`src/rtl/register_load_arbiter_pkg.sv`:
```
// Shared constants and state encoding for the register load arbiter.
package register_load_arbiter_pkg;

   localparam int unsigned DEFAULT_DATA_WIDTH = 1;
   localparam int unsigned DEFAULT_ADDR_WIDTH = 2;
   localparam int unsigned NUM_REQ            = 2;

   typedef enum logic [1:0] {
      ST_IDLE    = 2'd0,
      ST_LOAD    = 2'd1,
      ST_ACK     = 2'd2,
      ST_RELEASE = 2'd3
   } state_t;

endpackage

```
`src/rtl/register_load_arbiter_pick.sv`:
```
// Two-requester grant selection; REGISTER_LOAD_ARBITER_ROUND_ROBIN_EN selects
// round-robin (pointer names the preferred requester) over fixed priority.
module register_load_arbiter_pick
   import register_load_arbiter_pkg::*;
(
   input  logic [NUM_REQ-1:0] req,
`ifdef REGISTER_LOAD_ARBITER_ROUND_ROBIN_EN
   input  logic               ptr,
`endif
   output logic [NUM_REQ-1:0] grant_c
);

   always_comb begin
      grant_c = '0;
`ifdef REGISTER_LOAD_ARBITER_ROUND_ROBIN_EN
      if (req == 2'b11)  grant_c = ptr ? 2'b10 : 2'b01;
      else if (req[0])   grant_c = 2'b01;
      else if (req[1])   grant_c = 2'b10;
`else
      if (req[0])        grant_c = 2'b01;
      else if (req[1])   grant_c = 2'b10;
`endif
   end

endmodule

```
`src/rtl/register_load_arbiter.sv`:
```
// Arbitrates two writers onto a shared bus of falling-edge registers.
// Build with REGISTER_LOAD_ARBITER_ROUND_ROBIN_EN for round-robin grants.
module register_load_arbiter
   import register_load_arbiter_pkg::*;
#(
   parameter  int unsigned DATA_WIDTH = DEFAULT_DATA_WIDTH,
   parameter  int unsigned ADDR_WIDTH = DEFAULT_ADDR_WIDTH,
   localparam int unsigned NUM_REGS   = 2 ** ADDR_WIDTH
)(
   input  logic                  Clk,
   input  logic                  Reset,
   input  logic [NUM_REQ-1:0]    Req,
   input  logic [ADDR_WIDTH-1:0] Addr0,
   input  logic [ADDR_WIDTH-1:0] Addr1,
   input  logic [DATA_WIDTH-1:0] Data0,
   input  logic [DATA_WIDTH-1:0] Data1,
   output logic [NUM_REQ-1:0]    Ack,
   output logic [DATA_WIDTH-1:0] DataOut,
   output logic [NUM_REGS-1:0]   Enbar,
   output logic                  Busy
);

   state_t                state_q, state_d;
   logic [NUM_REQ-1:0]    gnt_q, gnt_d;
   logic [NUM_REQ-1:0]    pick_gnt_c;
   logic [NUM_REQ-1:0]    ack_d;
   logic [DATA_WIDTH-1:0] data_d;
   logic [NUM_REGS-1:0]   enbar_d;
   logic [ADDR_WIDTH-1:0] sel_addr_c;
   logic [DATA_WIDTH-1:0] sel_data_c;

`ifdef REGISTER_LOAD_ARBITER_ROUND_ROBIN_EN
   logic ptr_q, ptr_d;

   register_load_arbiter_pick u_pick (
      .req     (Req),
      .ptr     (ptr_q),
      .grant_c (pick_gnt_c)
   );
`else
   register_load_arbiter_pick u_pick (
      .req     (Req),
      .grant_c (pick_gnt_c)
   );
`endif

   // Next state and next output values; outputs are flopped below.
   always_comb begin
      state_d    = state_q;
      gnt_d      = gnt_q;
      data_d     = DataOut;
      enbar_d    = '1;
      ack_d      = '0;
      sel_addr_c = pick_gnt_c[1] ? Addr1 : Addr0;
      sel_data_c = pick_gnt_c[1] ? Data1 : Data0;
`ifdef REGISTER_LOAD_ARBITER_ROUND_ROBIN_EN
      ptr_d      = ptr_q;
`endif
      case (state_q)
         ST_IDLE: begin
            if (|Req) begin
               state_d = ST_LOAD;
               gnt_d   = pick_gnt_c;
               data_d  = sel_data_c;
               enbar_d = ~(NUM_REGS'(1) << sel_addr_c);
`ifdef REGISTER_LOAD_ARBITER_ROUND_ROBIN_EN
               ptr_d   = pick_gnt_c[0];
`endif
            end
         end
         ST_LOAD: begin
            state_d = ST_ACK;
            ack_d   = gnt_q;
         end
         ST_ACK: begin
            state_d = ST_RELEASE;
         end
         ST_RELEASE: begin
            // Hold off re-arbitration until the served requester lets go.
            if ((Req & gnt_q) == '0) state_d = ST_IDLE;
         end
         default: begin
            state_d = ST_IDLE;
         end
      endcase
   end

   always_ff @(posedge Clk) begin
      if (Reset) begin
         state_q <= ST_IDLE;
         gnt_q   <= '0;
         Ack     <= '0;
         DataOut <= '0;
         Enbar   <= '1;
         Busy    <= 1'b0;
`ifdef REGISTER_LOAD_ARBITER_ROUND_ROBIN_EN
         ptr_q   <= 1'b0;
`endif
      end else begin
         state_q <= state_d;
         gnt_q   <= gnt_d;
         Ack     <= ack_d;
         DataOut <= data_d;
         Enbar   <= enbar_d;
         Busy    <= (state_d != ST_IDLE);
`ifdef REGISTER_LOAD_ARBITER_ROUND_ROBIN_EN
         ptr_q   <= ptr_d;
`endif
      end
   end

endmodule

```
`config.mk`:
```
export PLATFORM = ihp-sg13g2
export DESIGN_NAME = register_load_arbiter
export DESIGN_NICKNAME = d
export VERILOG_FILES = /design/src/rtl/register_load_arbiter_pkg.sv /design/src/rtl/register_load_arbiter_pick.sv /design/src/rtl/register_load_arbiter.sv
export SDC_FILE = /design/constraint.sdc
export NUM_CORES = 1
export LEC_CHECK = 0
export ABC_AREA = 1
export BUFFER_PORTS_ARGS = -buffer_cell sg13g2_buf_4
export CORE_AREA = 20 20 83 86
export CTS_BUF_LIST = sg13g2_buf_8
export CTS_CLUSTER_DIAMETER = 60
export CTS_CLUSTER_SIZE = 7
export DETAILED_ROUTE_END_ITERATION = 16
export DIE_AREA = 0 0 103 106
export PLACE_DENSITY = 0.46
export SKIP_CTS_REPAIR_TIMING = 1
export SYNTH_ARGS = -nofsm -noshare
export SYNTH_HDL_FRONTEND = slang
export SYNTH_SLANG_ARGS = --single-unit
```
`constraint.sdc`:
```
create_clock -name Clk -period 0.8 [get_ports Clk]
set_clock_uncertainty 0.05 [all_clocks]
set_input_delay 0.08 -clock Clk [delete_from_list [all_inputs] [get_ports Clk]]
set_output_delay 0.08 -clock Clk [all_outputs]
set_load 0.1 [all_outputs]
```
=== Yosys cells after proc, flatten, opt, wreduce, memory -nomap -nowiden ===
Index checks and enable logic that the tools add are counted.

* Eq/ne operators: 3
* Shift operators: 1
* Bitwise gates (word level): 5
* Multiply operators: 0
* Reduce and logical (&&, ||, !) cells: 7
* Divide/modulo/power cells: 0
* $add $sub $neg: 0
* Mux-type cells: 7
* $lt $le $gt $ge: 0

{| class="wikitable"
|+ Operators with widths
! operator !! number
|-
| 2-bit two-way mux || 5
|-
| 2-bit case mux with 4 select lines || 1
|-
| 2-bit == test, second input constant || 2
|-
| 2-bit logical NOT || 2
|-
| 4-bit inverter || 1
|-
| 2-bit OR reduction || 2
|-
| 1-bit by 2-bit left shift with 4-bit output, first input constant || 1
|-
| 1-bit inverter || 3
|-
| 3-bit OR reduction || 1
|-
| 2-bit bitwise AND || 1
|-
| 2-bit by 1-bit == test with 1-bit output, second input constant || 1
|-
| 2-bit AND reduction || 1
|-
| 2-bit nonzero test || 1
|-
| 1-bit two-way mux || 1
|}

* Bits in registers: 12
* Word-level logic and storage cells: 29
* Bits of input ports: 10
* Memory bits (writable): 0
* Bits in latches: 0
* Memories kept: 0
* Output and inout bits: 8
* Bits in read-only memories: 0

=== Logic depth before layout (Yosys ltp) ===
Gate-level depths: netlist of run 1.

* Depth after elaboration: 5
* Mapped depth: 6
* Depth with buffers taken out: 6

=== Modules after synthesis ===
A second synthesis of run 1 with hierarchy kept.

* Cells, all modules: 62
* Area, all modules: 1,003.4 µm²

{| class="wikitable"
|+ By module, submodules not included
! module !! cells each !! area each (µm²) !! sequential area each (µm²) !! instances
|-
| register_load_arbiter || 59 || 978.0 || 587.9 || 1
|-
| register_load_arbiter_pick || 3 || 25.4 || 0.0 || 1
|}

=== Least setup slack after synthesis of run 1 ===
OpenSTA, ideal clock, no wires.

* Path type: reg2reg
* From: register, netlist name DataOut
* To: register DataOut
* Setup slack: -0.021 ns
* Path buffers: 0
* Stages on the path, launching flop included: 5
* Clock period less this slack: 0.821 ns
* Library setup time: 0.120 ns
* Data arrival time: 0.651 ns
* Data required time: 0.630 ns
* Path through: dfrbpq_1 inv_1 nand2_1 nand2_1 nor2_1

{| class="wikitable"
|+ RTL lines
! element !! line !! RTL
|-
| end signal, assigned || register_load_arbiter.sv:103 || <nowiki>DataOut <= data_d;</nowiki>
|-
| end, declared || register_load_arbiter.sv:18 || <nowiki>output logic [DATA_WIDTH-1:0] DataOut,</nowiki>
|}

=== Final worst setup path of run 1 ===
* From: register state_q[0]
* To: register state_q[0]

* Longest elaborated chain between the ends: 2
* Elaborated cells between the ends (all ways): 7
* Classes of those cells: 3 x eq/ne; 3 x mux; 1 x reduce/logical

{| class="wikitable"
|+ Ends and longest elaborated chain
! element !! line !! RTL
|-
| start, declared || register_load_arbiter.sv:23 || <nowiki>state_t state_q, state_d;</nowiki>
|-
| start signal, assigned || register_load_arbiter.sv:100 || <nowiki>state_q <= state_d;</nowiki>
|-
| 2-bit == test, or another cell as far along || register_load_arbiter.sv:59 || <nowiki>case (state_q)</nowiki>
|-
| 2-bit case mux with 4 select lines (*) || register_load_arbiter.sv:59 ||
|}

Mark *: on every way between the ends. The rest lies on a longest branch, timed or not.
A chain may end at the register's enable or synchronous reset.

==> results of run 1 <==
==> sequential cells by signal, indices dropped and copies added (netlist names) <==
register,flops
Enbar,4
Ack,2
gnt_q,2
state_q,2
Busy,1
DataOut,1
==> final cells by class <==
class / instances / area share
timing repair buffer: 20 / 0.1869
clock buffer: 3 / 0.04924
tie: 12 / 0.06061
sequential: 12 / 0.4116
inverter: 7 / 0.03409
multi-input combinational: 44 / 0.2538
clock inverter: 1 / 0.003788
==> cells by family after synthesis <==
group	after synthesis	synth area share
AND/OR/NAND/NOR	42	0.3364
flip-flops	12	0.5891
buffers and inverters	7	0.04909
AO/OA/AOI/OAI	2	0.01818
other	1	0.007273
==> where the power goes <==
group / switching (mW) / total [mW] / internal, mW
Sequential: 0.0421 / 0.981 / 0.939
Clock: 0.137 / 0.417 / 0.280
Combinational: 0.338 / 0.506 / 0.168
==> layout by cell type (no fill, tap or decap) <==
cell type | Yosys | final
sg13g2_nand2_1 | 22 | 20
sg13g2_tiehi | 1 | 12
sg13g2_nand2_2 | 2 | 4
sg13g2_nor2b_1 | 2 | 2
sg13g2_inv_1 | 5 | 6
sg13g2_nor2_2 | 3 | 4
sg13g2_buf_4 | 0 | 17
sg13g2_nor2_1 | 8 | 7
sg13g2_o21ai_1 | 1 | 1
sg13g2_a21oi_1 | 1 | 1
sg13g2_dfrbpq_2 | 0 | 2
sg13g2_dfrbpq_1 | 12 | 10
sg13g2_inv_4 | 2 | 2
sg13g2_nand3_1 | 5 | 5
sg13g2_buf_1 | 0 | 3
sg13g2_buf_8 | 0 | 3
==> through the flow <==
stage / total power [mW] / hold slack [ns]
CTS: 1.884 / 0.03867
finish: 1.904 / 0.04258
global route: 1.998 / 0.04418
floorplan: 1.313 / 0.08272
detailed placement: 1.458 / 0.1749
global placement: 1.459 / 0.1752
==> cell usage after synthesis <==
master / count
sg13g2_nor2b_1: 2
sg13g2_a21oi_1: 1
sg13g2_nand2_1: 22
sg13g2_nor2_2: 3
sg13g2_nand2_2: 2
sg13g2_nand3_1: 5
sg13g2_inv_1: 5
sg13g2_nor2_1: 8
sg13g2_o21ai_1: 1
sg13g2_dfrbpq_1: 12
sg13g2_tiehi: 1
sg13g2_inv_4: 2
==> routing by layer <==
layer | global-route usage | vias to the layer above | part of all wire
Metal5 | 0 | - | 0
Metal4 | 0 | 0 | 0.0012
Metal3 | 0.04411 | 2 | 0.48
Metal2 | 0.05747 | 168 | 0.52
Metal1 | - | 265 | -
==> worst paths after layout <==
check	start	end	slack, ns
worst max register to register	state_q[0]$_SDFF_PP0_	state_q[0]$_SDFF_PP0_	0.05
worst max-delay path	state_q[0]$_SDFF_PP0_	state_q[0]$_SDFF_PP0_	0.05
worst min-delay path	Reset	gnt_q[1]$_SDFFE_PP0P_	0.04
worst min register to register	gnt_q[0]$_SDFFE_PP0P_	Ack[0]$_SDFF_PP0_	0.25
==> summary by stage, run 1 <==
Status
The flow ran to the end, and the final reports show no timing, DRC or antenna violations.

Clock tree
The cell chosen for the clock root is sg13g2_buf_8. The TritonCTS clock tree is built. The insertion delay of the later-clocked pin in the worst-skew pair is 0.13 ns. The clock drives 12 sinks. The clock transition at the register clock pins on the worst setup and hold paths after CTS is 0.03 ns. Counting the buffers created by CTS gives 3.

Counting along the longest clock path gives a buffer depth of 2. CTS built an H-tree with a depth of 1.

Detailed routing
The remaining number of nets flagged by the antenna check after routing is 0. The starting DRC count in detailed routing is 38. The routed via count is 435.

The final routed wirelength across all metal layers is 1737 um. The post-route Metal2 wirelength is 898 um. Summed over all nets, wire length on Metal4 after detailed routing comes to 2 um.

The first detailed-routing pass took 3 iterations. Wire segments on Metal3 add up to 837 um in the final route. After detailed routing, the average wire length per cell comes to 17.55 um. After detailed routing, the number of vias per cell comes to 4.394. For this run, design rule violations remaining after detail routing come to 0.

Yosys
The distinct cell type count of the synthesized netlist is 12. The yosys synthesis warning count is 1. In this run, synthesis produced a sequential element count of 12. Synthesis produced a netlist whose cell count is 64. The sequential fraction of the synthesis area is 0.5891.

Summing every instance area after synthesis gives 997.9 um2. The average cell area after synthesis is 15.59 um2. After synthesis, the cell types taking the most area are sg13g2_dfrbpq_1 59%, sg13g2_nand2_1 16%, sg13g2_nor2_1 5.8%. The largest total area in the synthesized netlist belongs to sg13g2_dfrbpq_1. The fraction of post-synthesis cell area in the top cell type by area is 0.5891.

Timing
The max-fanout violation count is 0. The relative slew slack is 0.9289. The final hold violation count is 0. Setup repair after global routing could not meet its margin everywhere. The clock period could shrink to 0.7469 ns. Based on the critical path, the design can be clocked at up to 1.339 GHz. The transition time of the tightest slew-check pin is 0.1783 ns. The count of endpoints failing setup in the final report is 0. The total negative slack is 0 ns. The least setup slack across all paths after layout is 0.05306 ns. The total count of max-transition violations in the final report is 0. Of the available clock period, the critical path in the final layout requires 0.9337.

Final layout
The number of filler cells placed in the layout is 250. The repair_antennas step left the layout with diodes totalling 0. The share of final-layout standard cells stronger than drive strength 1 is 0.3232. The post-route cell area is 1437 um2. Measured on the finished design, the core utilization comes to 0.3808. The number of standard cells in the final layout excluding fillers is 99. The footprint of the multi-input gates is 364.7 um2.

In the final layout, flip-flops and latches occupy 591.5 um2. From synthesis to final layout, the design area changed by 44.00%. The net count of the finished layout is 110.

Setup path
The worst setup path is captured at a register. The type of element launching the critical path is a register. The critical path is of the reg -> reg type. The highest-delay cell along the critical path is sg13g2_dfrbpq_2. The most prevalent standard cell on the critical path is sg13g2_nand2_2. On the worst path, the slowest cell contributes a delay of 0.20 ns. For the worst flop-to-flop path, the logic depth is 6. The critical path goes through inv_1 -> nand2_2 -> nor2_2 -> nand2_2 -> buf_1 -> nand2_1.

At the worst endpoint, the required time is 0.75 ns. The critical path depth is 6. STA puts the critical path data arrival time at 0.70 ns. The family with the most delay on the worst path is simple AND/OR/NAND/NOR gates. In this run the worst path has a maximum fanout of 4.

Together, buffers and inverters on the worst path number 2.

Floorplan
In this run the count of I/O pins placed on the die edge is 18. The flow inserted 0 tap cells. In this run the standard cell core region covers 3774 um2. From left edge to right edge, the die measures 103 um.

The die covers 10920 um2. The height of the chip is 106 um. The floorplan has 16 rows. The initial core utilization is 0.2644.

Global routing
The first global-routing pass estimated 2836 um of wire. The initial antenna violation count was 0. The via count of the first global-routing pass is 474. The maximum number of pins on one net before global-route repair is 8. The total global routing track utilization is 0.02495. The total global routing overflow is 0.

Placement
The congestion estimate from routability-driven global placement came to 0.5201. The placed instance count is 92. The count of input and output buffers is 17.

The HPWL reported at the end of detailed placement is 1445 um. Summing all placed instances gives a cell area of 1326 um2. The worst setup slack after placement is 0.02070 ns.

Run
Max-cap violations in this run came to 0.

Power
The total power divided by cell area is 1325 nW/um2. IR analysis of the VDD net gives a maximum drop of 5.073 mV. The reported leakage power is 153.3 nW.

Hold path
The number of cells on the worst hold path is 2. The min-delay analysis places its worst path in the category in -> reg.
Power figures use the tool's default switching activity.
==> inputs of run 2 (changes only) <==
Settings changed: HOLD_SLACK_MARGIN from default to 0.1.
==> run 2 against run 1 <==
Maximum frequency about the same. Core utilization increased by 0.43 points. Worst hold slack improved by 0.077 ns. Critical path type unchanged.
==> summary by stage, run 2 (synthesis gave the netlist of run 1 again) <==
Status
The run finished with clean final reports.

Setup path
The critical path capture point type is a register. The setup slack of the worst register-to-register path is 0.05 ns (about the same). The path depth of the worst reg2reg path came to 6 (unchanged). The worst path arrival time is 0.70 ns (about the same). The maximum fanout count along the critical path was 4 (unchanged). By startpoint and endpoint, the worst setup path is classified as reg -> reg. Walking the worst path, the cells encountered are inv_1 -> nand2_2 -> nor2_2 -> nand2_2 -> buf_1 -> nand3_1. The capturing point of the worst reg2reg path is Busy$_SDFF_PP0_. The launching element of the worst setup path is state_q[0]$_SDFF_PP0_. The highest-delay cell along the critical path is sg13g2_dfrbpq_2. The most prevalent standard cell on the critical path is sg13g2_nand2_2.

The most critical setup path has its endpoint at Busy$_SDFF_PP0_. The peak per-stage delay on the critical path was 0.20 ns (about the same). The type of element launching the critical path is a register. The startpoint of the worst register-to-register path is state_q[0]$_SDFF_PP0_. The worst path required time is 0.75 ns (about the same).

Detailed routing
The via-per-instance ratio is 4.460 (+1.5%). The final routed wirelength across all metal layers is 1759 um (+1.3%). The post-route Metal2 wirelength is 912 um (+1.6%).

The starting DRC count in detailed routing is 23 (-39%). The remaining number of nets flagged by the antenna check after routing is 0 (unchanged). The count of unresolved DRC violations after routing is 0 (unchanged). The number of search-and-repair iterations in the first detailed-routing pass came to 4 (+1). The detailed-routed wire length on Metal4 is 4 um (+100%). The routed via count is 446 (+2.5%). The routed length on Metal3 came to 843 um (+0.72%).

The average detailed-routed wire length per instance is 17.59 um (+0.25%).

Global routing
The first-pass GRT wire length is 2836 um (unchanged). The initial antenna violation count came to 0 (unchanged). The total global routing track utilization is 0.02495 (unchanged). The via count of the first global-routing pass is 474 (unchanged). The total global routing overflow is 0 (unchanged). The maximum number of pins on one net before global-route repair came to 8 (unchanged).

Floorplan
The core outline area is 3774 um2 (unchanged). The chip width is 103 um (unchanged). The number of tap instances came to 0 (unchanged). The initial core utilization is 0.2644 (unchanged). The height of the chip came to 106 um (unchanged). The boundary pin count is 18 (unchanged).

The die footprint came to 10920 um2 (unchanged). The number of standard-cell rows in the floorplan is 16 (unchanged).

Power
The total power draw is 1.906 mW (+0.14%). The total power divided by cell area came to 1312 nW/um2 (-0.99%). The largest vdd supply drop is 5.081 mV (+0.15%). The reported leakage power is 152.5 nW (-0.51%).

Placement
The HPWL reported at the end of detailed placement is 1445 um (unchanged). The count of input and output buffers is 17 (unchanged). The placed instance count is 92 (unchanged). The routability congestion estimate was 0.5201 (unchanged). The worst setup slack after placement is 0.02070 ns (unchanged).

Final layout
The number of nets at the end of the flow is 111 (+0.91%). The share of final-layout standard cells stronger than drive strength 1 is 0.3200 (-0.003232). Leaving out fill and tap cells, the most frequent cells in the layout are 20 x sg13g2_nand2_1, 17 x sg13g2_buf_4, 12 x sg13g2_tiehi, 10 x sg13g2_dfrbpq_1, 7 x sg13g2_nor2_1. Relative to the synthesized area, the layout overhead comes to 45.64%.

The number of flip-flops under the largest register name is 4 (unchanged). The number of standard cells in the final layout excluding fillers is 100 (+1.0%). Counting flops per register, the top entry is Enbar. The library cell used most frequently in the layout, excluding fill and tap cells, is sg13g2_nand2_1. The count of inserted antenna diode cells is 0 (unchanged).

Timing
The fraction of the cycle the final worst path needs came to 0.9340 (about the same). The total count of max-transition violations in the final report is 0 (unchanged). The max-fanout violation count is 0 (unchanged). The least setup slack across all paths after layout is 0.05280 ns (-0.0002590 ns).

The fmax is 1.338 GHz (about the same). The final hold violation count came to 0 (unchanged). The count of endpoints failing setup in the final report came to 0 (unchanged). The worst-case hold slack is 0.1194 ns (+0.07678 ns). The post-layout minimum cycle time came to 0.7472 ns (+0.0002590 ns). Setup repair after global routing could not meet its margin everywhere.

The transition time of the tightest slew-check pin came to 0.1790 ns (+0.0006754 ns). The relative slew slack is 0.9286 (about the same).

Clock tree
The maximum number of buffers from clock root to sink is 2 (unchanged). TritonCTS built the clock tree. The clock transition at the register clock pins on the worst setup and hold paths after CTS is 0.03 ns (about the same). The clock sink count is 12 (unchanged). The insertion delay of the later-clocked pin in the worst-skew pair is 0.13 ns (about the same). The cell chosen for the clock root is sg13g2_buf_8.

The total clock buffers created by CTS is 3 (unchanged). The number of levels in the clock H-tree is 1 (unchanged).

Hold path
The class of the tightest hold or removal check is in -> reg.

Run
The number of violations of the max-capacitance limit came to 0 (unchanged).
-- run 2: worst min path at each step --
stage | from | end | slack (ns) | depth (start not counted)
6_report | Reset | Enbar[3]$_SDFF_PP1_ | 0.12 | 3
5_1_grt | Reset | Enbar[2]$_SDFF_PP1_ | 0.13 | 3
3_5_place_dp | Reset | gnt_q[1]$_SDFFE_PP0P_ | 0.17 | 2
4_1_cts | Reset | gnt_q[1]$_SDFFE_PP0P_ | 0.04 | 2
2_1_floorplan | Reset | gnt_q[1]$_SDFFE_PP0P_ | 0.08 | 1
3_3_place_gp | Reset | gnt_q[1]$_SDFFE_PP0P_ | 0.18 | 2
-- run 2: critical path, delay by kind of cell, from the launching register on --
| kind | cells | cell delay [ns] |
|---|---|---|
| and+or+nand+nor | 4 | 0.25 |
| DFF | 1 | 0.20 |
| buffers and inverters | 2 | 0.13 |
-- run 2: area by class of cell --
type                    count  area [um2]
fillers                   250        2321
flip-flops and latches     12       591.5
multi-input cells          44       364.7
repair buffers             21       284.9
tie cells                  12       87.09
clock buffers               3       70.76
inverters                   7       48.99
clock inverters             1       5.443
-- run 2: power by group --
part | total, mW | internal, mW | switching, mW
combinational | 0.509 | 0.171 | 0.338
clock | 0.417 | 0.280 | 0.137
sequential | 0.981 | 0.939 | 0.0420
total | 1.91 | 1.39 | 0.517
-- run 2: per-layer routing --
metal	up-vias	share of wire	GRT usage
Metal5	-	0	0
Metal1	267	-	-
Metal3	2	0.48	0.04411
Metal4	0	0.0023	0
Metal2	177	0.52	0.05747
-- run 2: through the flow --
stage	TNS, ns	instance area (um2)	utilization
2_1_floorplan	0	1080	-
3_3_place_gp	0	1326	0.3514
3_5_place_dp	0	1326	0.3514
4_1_cts	0	1403	0.3716
5_1_grt	-0.01136	1453	0.3851
6_report	0	1453	0.3851
==> inputs of run 3 (changes only) <==
Settings changed: ABC_AREA 1 to default, PLACE_DENSITY 0.46 to 0.45.
==> run 3 against run 2 <==
Sequential cell count stayed put. Core utilization is 1.1 points lower. Non-clock buffer count is 5 higher. Clock-buffer cell count stayed put. Setup slack worse by 0.048 ns. Sequential power is 13% lower. Synthesized area is 4.9% lower. Maximum frequency is 6.1% lower. Largest cell class unchanged.
==> summary by stage, run 3 <==
Timing
The least setup slack across all paths after layout is 0.004467 ns (-0.04833 ns). The total count of max-transition violations in the final report came to 0 (unchanged). The max-fanout violation count came to 0 (unchanged).

Setup repair after global routing could not meet its margin everywhere. The relative slew slack is 0.9228 (-0.005856). The post-layout minimum cycle time came to 0.7955 ns (+0.04833 ns). The count of endpoints failing setup in the final report is 0 (unchanged). The final hold violation count came to 0 (unchanged).

The fmax is 1.257 GHz (-6.1%). The transition time of the tightest slew-check pin was 0.1937 ns (+0.01468 ns). The fraction of the cycle the final worst path needs is 0.9944 (+0.06042).

Floorplan
The die footprint is 10920 um2 (unchanged). The number of standard-cell rows in the floorplan is 16 (unchanged). The height of the chip is 106 um (unchanged). The core outline area is 3774 um2 (unchanged). The initial core utilization is 0.2514 (-0.01298). The number of tap instances is 0 (unchanged).

The boundary pin count is 18 (unchanged). The chip width is 103 um (unchanged).

Detailed routing
The via-per-instance ratio is 4.420 (-0.89%). The count of unresolved DRC violations after routing is 0 (unchanged). The routed via count is 389 (-13%). The number of search-and-repair iterations in the first detailed-routing pass is 3 (-1). The detailed-routed wire length on Metal4 came to 17 um (+330%). The starting DRC count in detailed routing is 33 (+43%). The post-route Metal2 wirelength is 948 um (+3.9%).

The remaining number of nets flagged by the antenna check after routing is 0 (unchanged). The final routed wirelength across all metal layers came to 1645 um (-6.5%). The routed length on Metal3 is 680 um (-19%). The average detailed-routed wire length per instance is 18.69 um (+6.3%).

Global routing
The Metal2 track demand over resource in global routing is 0.06713 (+0.009655). The fraction of Metal3 tracks used by global routing is 0.03522 (-0.008887). The Metal4 track demand over resource in global routing is 0 (unchanged). The first-pass GRT wire length is 2678 um (-5.6%). The total global routing overflow came to 0 (unchanged). The total global routing track utilization is 0.02437 (-0.0005780).

The via count of the first global-routing pass is 447 (-5.7%). The maximum number of pins on one net before global-route repair is 7 (-1). The initial antenna violation count is 0 (unchanged). The most utilized layer in the global route result is Metal2.

Final layout
The footprint of the multi-input gates is 337.5 um2 (-7.5%). Leaving out fill and tap cells, the most frequent cell in the layout is sg13g2_buf_4. The number of flip-flops under the largest register name is 4 (unchanged). The area growth from synthesis to layout is 48.95%. The share of final-layout standard cells stronger than drive strength 1 is 0.3068 (-0.01318). The number of filler cells placed in the layout was 254 (+1.6%).

The number of nets at the end of the flow was 100 (-9.9%). The count of inserted antenna diode cells is 0 (unchanged). The sequential standard cell area came to 587.9 um2 (-0.61%). Enbar holds more flip-flops than any other register. In the layout the commonest cells are 17 x sg13g2_buf_4, 12 x sg13g2_dfrbpq_1, 12 x sg13g2_tiehi, 8 x sg13g2_buf_1, 4 x sg13g2_nor2_1. The post-route cell area is 1413 um2 (-2.7%).

Yosys
The post-synthesis register bit count is 12 (unchanged). In the post-synthesis netlist, the cell with the most instances is sg13g2_dfrbpq_1. The sequential fraction of the synthesis area was 0.6196 (+0.03046).

The yosys synthesis warning count came to 1 (unchanged). The number of standard cells after synthesis was 49 (-23%). The distinct cell type count of the synthesized netlist is 20 (+8). The commonest cells after synthesis are 12 x sg13g2_dfrbpq_1, 4 x sg13g2_nor2_1, 4 x sg13g2_nor3_1. The most instantiated flip-flop cell in the synthesis netlist is sg13g2_dfrbpq_1. The fraction of post-synthesis cell area in the top cell type by area is 0.6196 (+0.03046). Sorting the synthesized cells by area gives the leading types as sg13g2_dfrbpq_1 62%, sg13g2_mux2_2 6.3%, sg13g2_nor3_1 3.8%. The average cell area after synthesis is 19.37 um2 (+24%). The post-synthesis cell area was 948.9 um2 (-4.9%). The cell taking the most area after synthesis is sg13g2_dfrbpq_1.

Run
The number of violations of the max-capacitance limit is 0 (unchanged).

Setup path
The peak per-stage delay on the critical path came to 0.18 ns (-0.02 ns). The worst path arrival time is 0.76 ns (+0.06 ns). The capturing point of the worst reg2reg path is Enbar[2]$_SDFF_PP1_. The highest-delay cell along the critical path is sg13g2_dfrbpq_1. The critical path capture point type is a register. The path depth of the worst reg2reg path was 4 (-2). The worst path required time is 0.76 ns (about the same). The worst register-to-register path begins at state_q[0]$_SDFF_PP0_.

The type of element launching the critical path is a register. The critical path in this run is classified as reg -> reg. The maximum fanout count along the critical path was 4 (unchanged). Traced cell by cell, the critical path runs through nor2_2 -> o21ai_1 -> nand3b_1 -> or2_1. The setup slack of the worst register-to-register path is 0.004 ns (-0.05 ns).

Power
The reported leakage power is 152.9 nW (+0.25%). The switching power share of the total is 0.1922 (-0.07902). The sequential share of power is 0.567 (+0.053). The total power divided by cell area came to 1063 nW/um2 (-19%).

The part of the total power dissipated in the clock network is 0.272 (+0.053). The combinational cell fraction of total power is 0.161 (-0.106). The net switching power of the design is 0.2886 mW (-44%). The largest vdd supply drop came to 7.521 mV (+48%). The internal cell power is 1.213 mW (-13%).

Placement
The count of input and output buffers was 17 (unchanged). The HPWL reported at the end of detailed placement was 1396 um (-3.4%). The worst setup slack after placement was -0.03871 ns (-0.05941 ns).

The routability congestion estimate is 0.4899 (-5.8%). The area of placed instances is 1328 um2 (+0.14%).

Hold path
The start point of the worst min-delay path is Reset. The path with the worst hold slack has its endpoint at Ack[1]$_SDFF_PP0_. The class of the tightest hold or removal check is in -> reg. The number of cells on the worst hold path is 3 (unchanged).

Clock tree
The tree is rooted in a sg13g2_buf_8. TritonCTS built the clock tree. The total clock buffers created by CTS is 3 (unchanged). The maximum number of buffers from clock root to sink is 2 (unchanged). The clock transition at the register clock pins on the worst setup and hold paths after CTS is 0.03 ns (about the same). The insertion delay of the later-clocked pin in the worst-skew pair came to 0.12 ns (about the same). The number of levels in the clock H-tree is 1 (unchanged). The clock sink count is 12 (unchanged).

Status
The run finished with clean final reports.
-- run 3: changes by cell type after synthesis, moves of 3 or more --
cell / delta
sg13g2_and2_1: +3
sg13g2_mux2_2: +3
sg13g2_nand2_1: -20
sg13g2_nand2b_1: +3
sg13g2_nand3_1: -4
sg13g2_nor2_1: -4
sg13g2_nor3_1: +4
sg13g2_or2_1: +3
-- run 3: worst max-delay path by stage --
| stage | start | to | cells after the start |
|---|---|---|---|
| 6_report | state_q[0]$_SDFF_PP0_ | Enbar[2]$_SDFF_PP1_ | 4 |
| 3_5_place_dp | Req[1] | Enbar[0]$_SDFF_PP1_ | 5 |
| 3_3_place_gp | Req[1] | Enbar[0]$_SDFF_PP1_ | 5 |
| 2_1_floorplan | state_q[1]$_SDFF_PP0_ | Enbar[2]$_SDFF_PP1_ | 4 |
| 4_1_cts | state_q[0]$_SDFF_PP0_ | DataOut$_SDFFE_PP0P_ | 5 |
| 5_1_grt | state_q[0]$_SDFF_PP0_ | Enbar[2]$_SDFF_PP1_ | 4 |
-- run 3: critical path: cells and delay by family (launching register included) --
family / cells / cell delay [ns]
compound gates: 1 / 0.11
simple gates: 3 / 0.34
flops: 1 / 0.18
-- run 3: logic make-up (layout without fill, tap and decap cells) --
kind of cell,after synthesis,in the layout,share of synthesized area
simple gates,24,24,0.2276
mux,3,3,0.06310
other cells,1,12,0.007649
buf+inv,4,32,0.02486
compound gates,5,5,0.05729
flops,12,12,0.6196
-- run 3: per-stage QoR --
step | instances | power (mW) | util | hold WS, ns | setup TNS [ns]
floorplan | 60 | 1.011 | - | 0.1160 | 0
global placement | 84 | 1.096 | 0.3519 | 0.2326 | -0.09406
detailed placement | 84 | 1.098 | 0.3519 | 0.2360 | -0.1126
CTS | 87 | 1.517 | 0.3707 | 0.1262 | -0.02654
global route | 88 | 1.560 | 0.3745 | 0.1347 | -0.1759
finish | 88 | 1.502 | 0.3745 | 0.1252 | 0
-- run 3: area by class of cell --
type	instances	area share
Sequential cell	12	0.4159
Multi-Input combinational cell	32	0.2388
Timing Repair Buffer	26	0.2221
Tie cell	12	0.06162
Clock buffer	3	0.05006
Inverter	3	0.01155
-- run 3: per-layer routing --
layer | vias up | part of all wire
Metal2 | 146 | 0.58
Metal5 | - | 0
Metal4 | 0 | 0.010
Metal1 | 241 | -
Metal3 | 2 | 0.41
-- run 3: power by group through the flow --
| stage | registers, mW | clock network [mW] | logic [mW] |
|---|---|---|---|
| global placement | 0.858 | 0 | 0.238 |
| global route | 0.854 | 0.444 | 0.262 |
| detailed placement | 0.858 | 0 | 0.240 |
| finish | 0.851 | 0.408 | 0.242 |
| CTS | 0.851 | 0.425 | 0.241 |
| floorplan | 0.937 | 0 | 0.0743 |
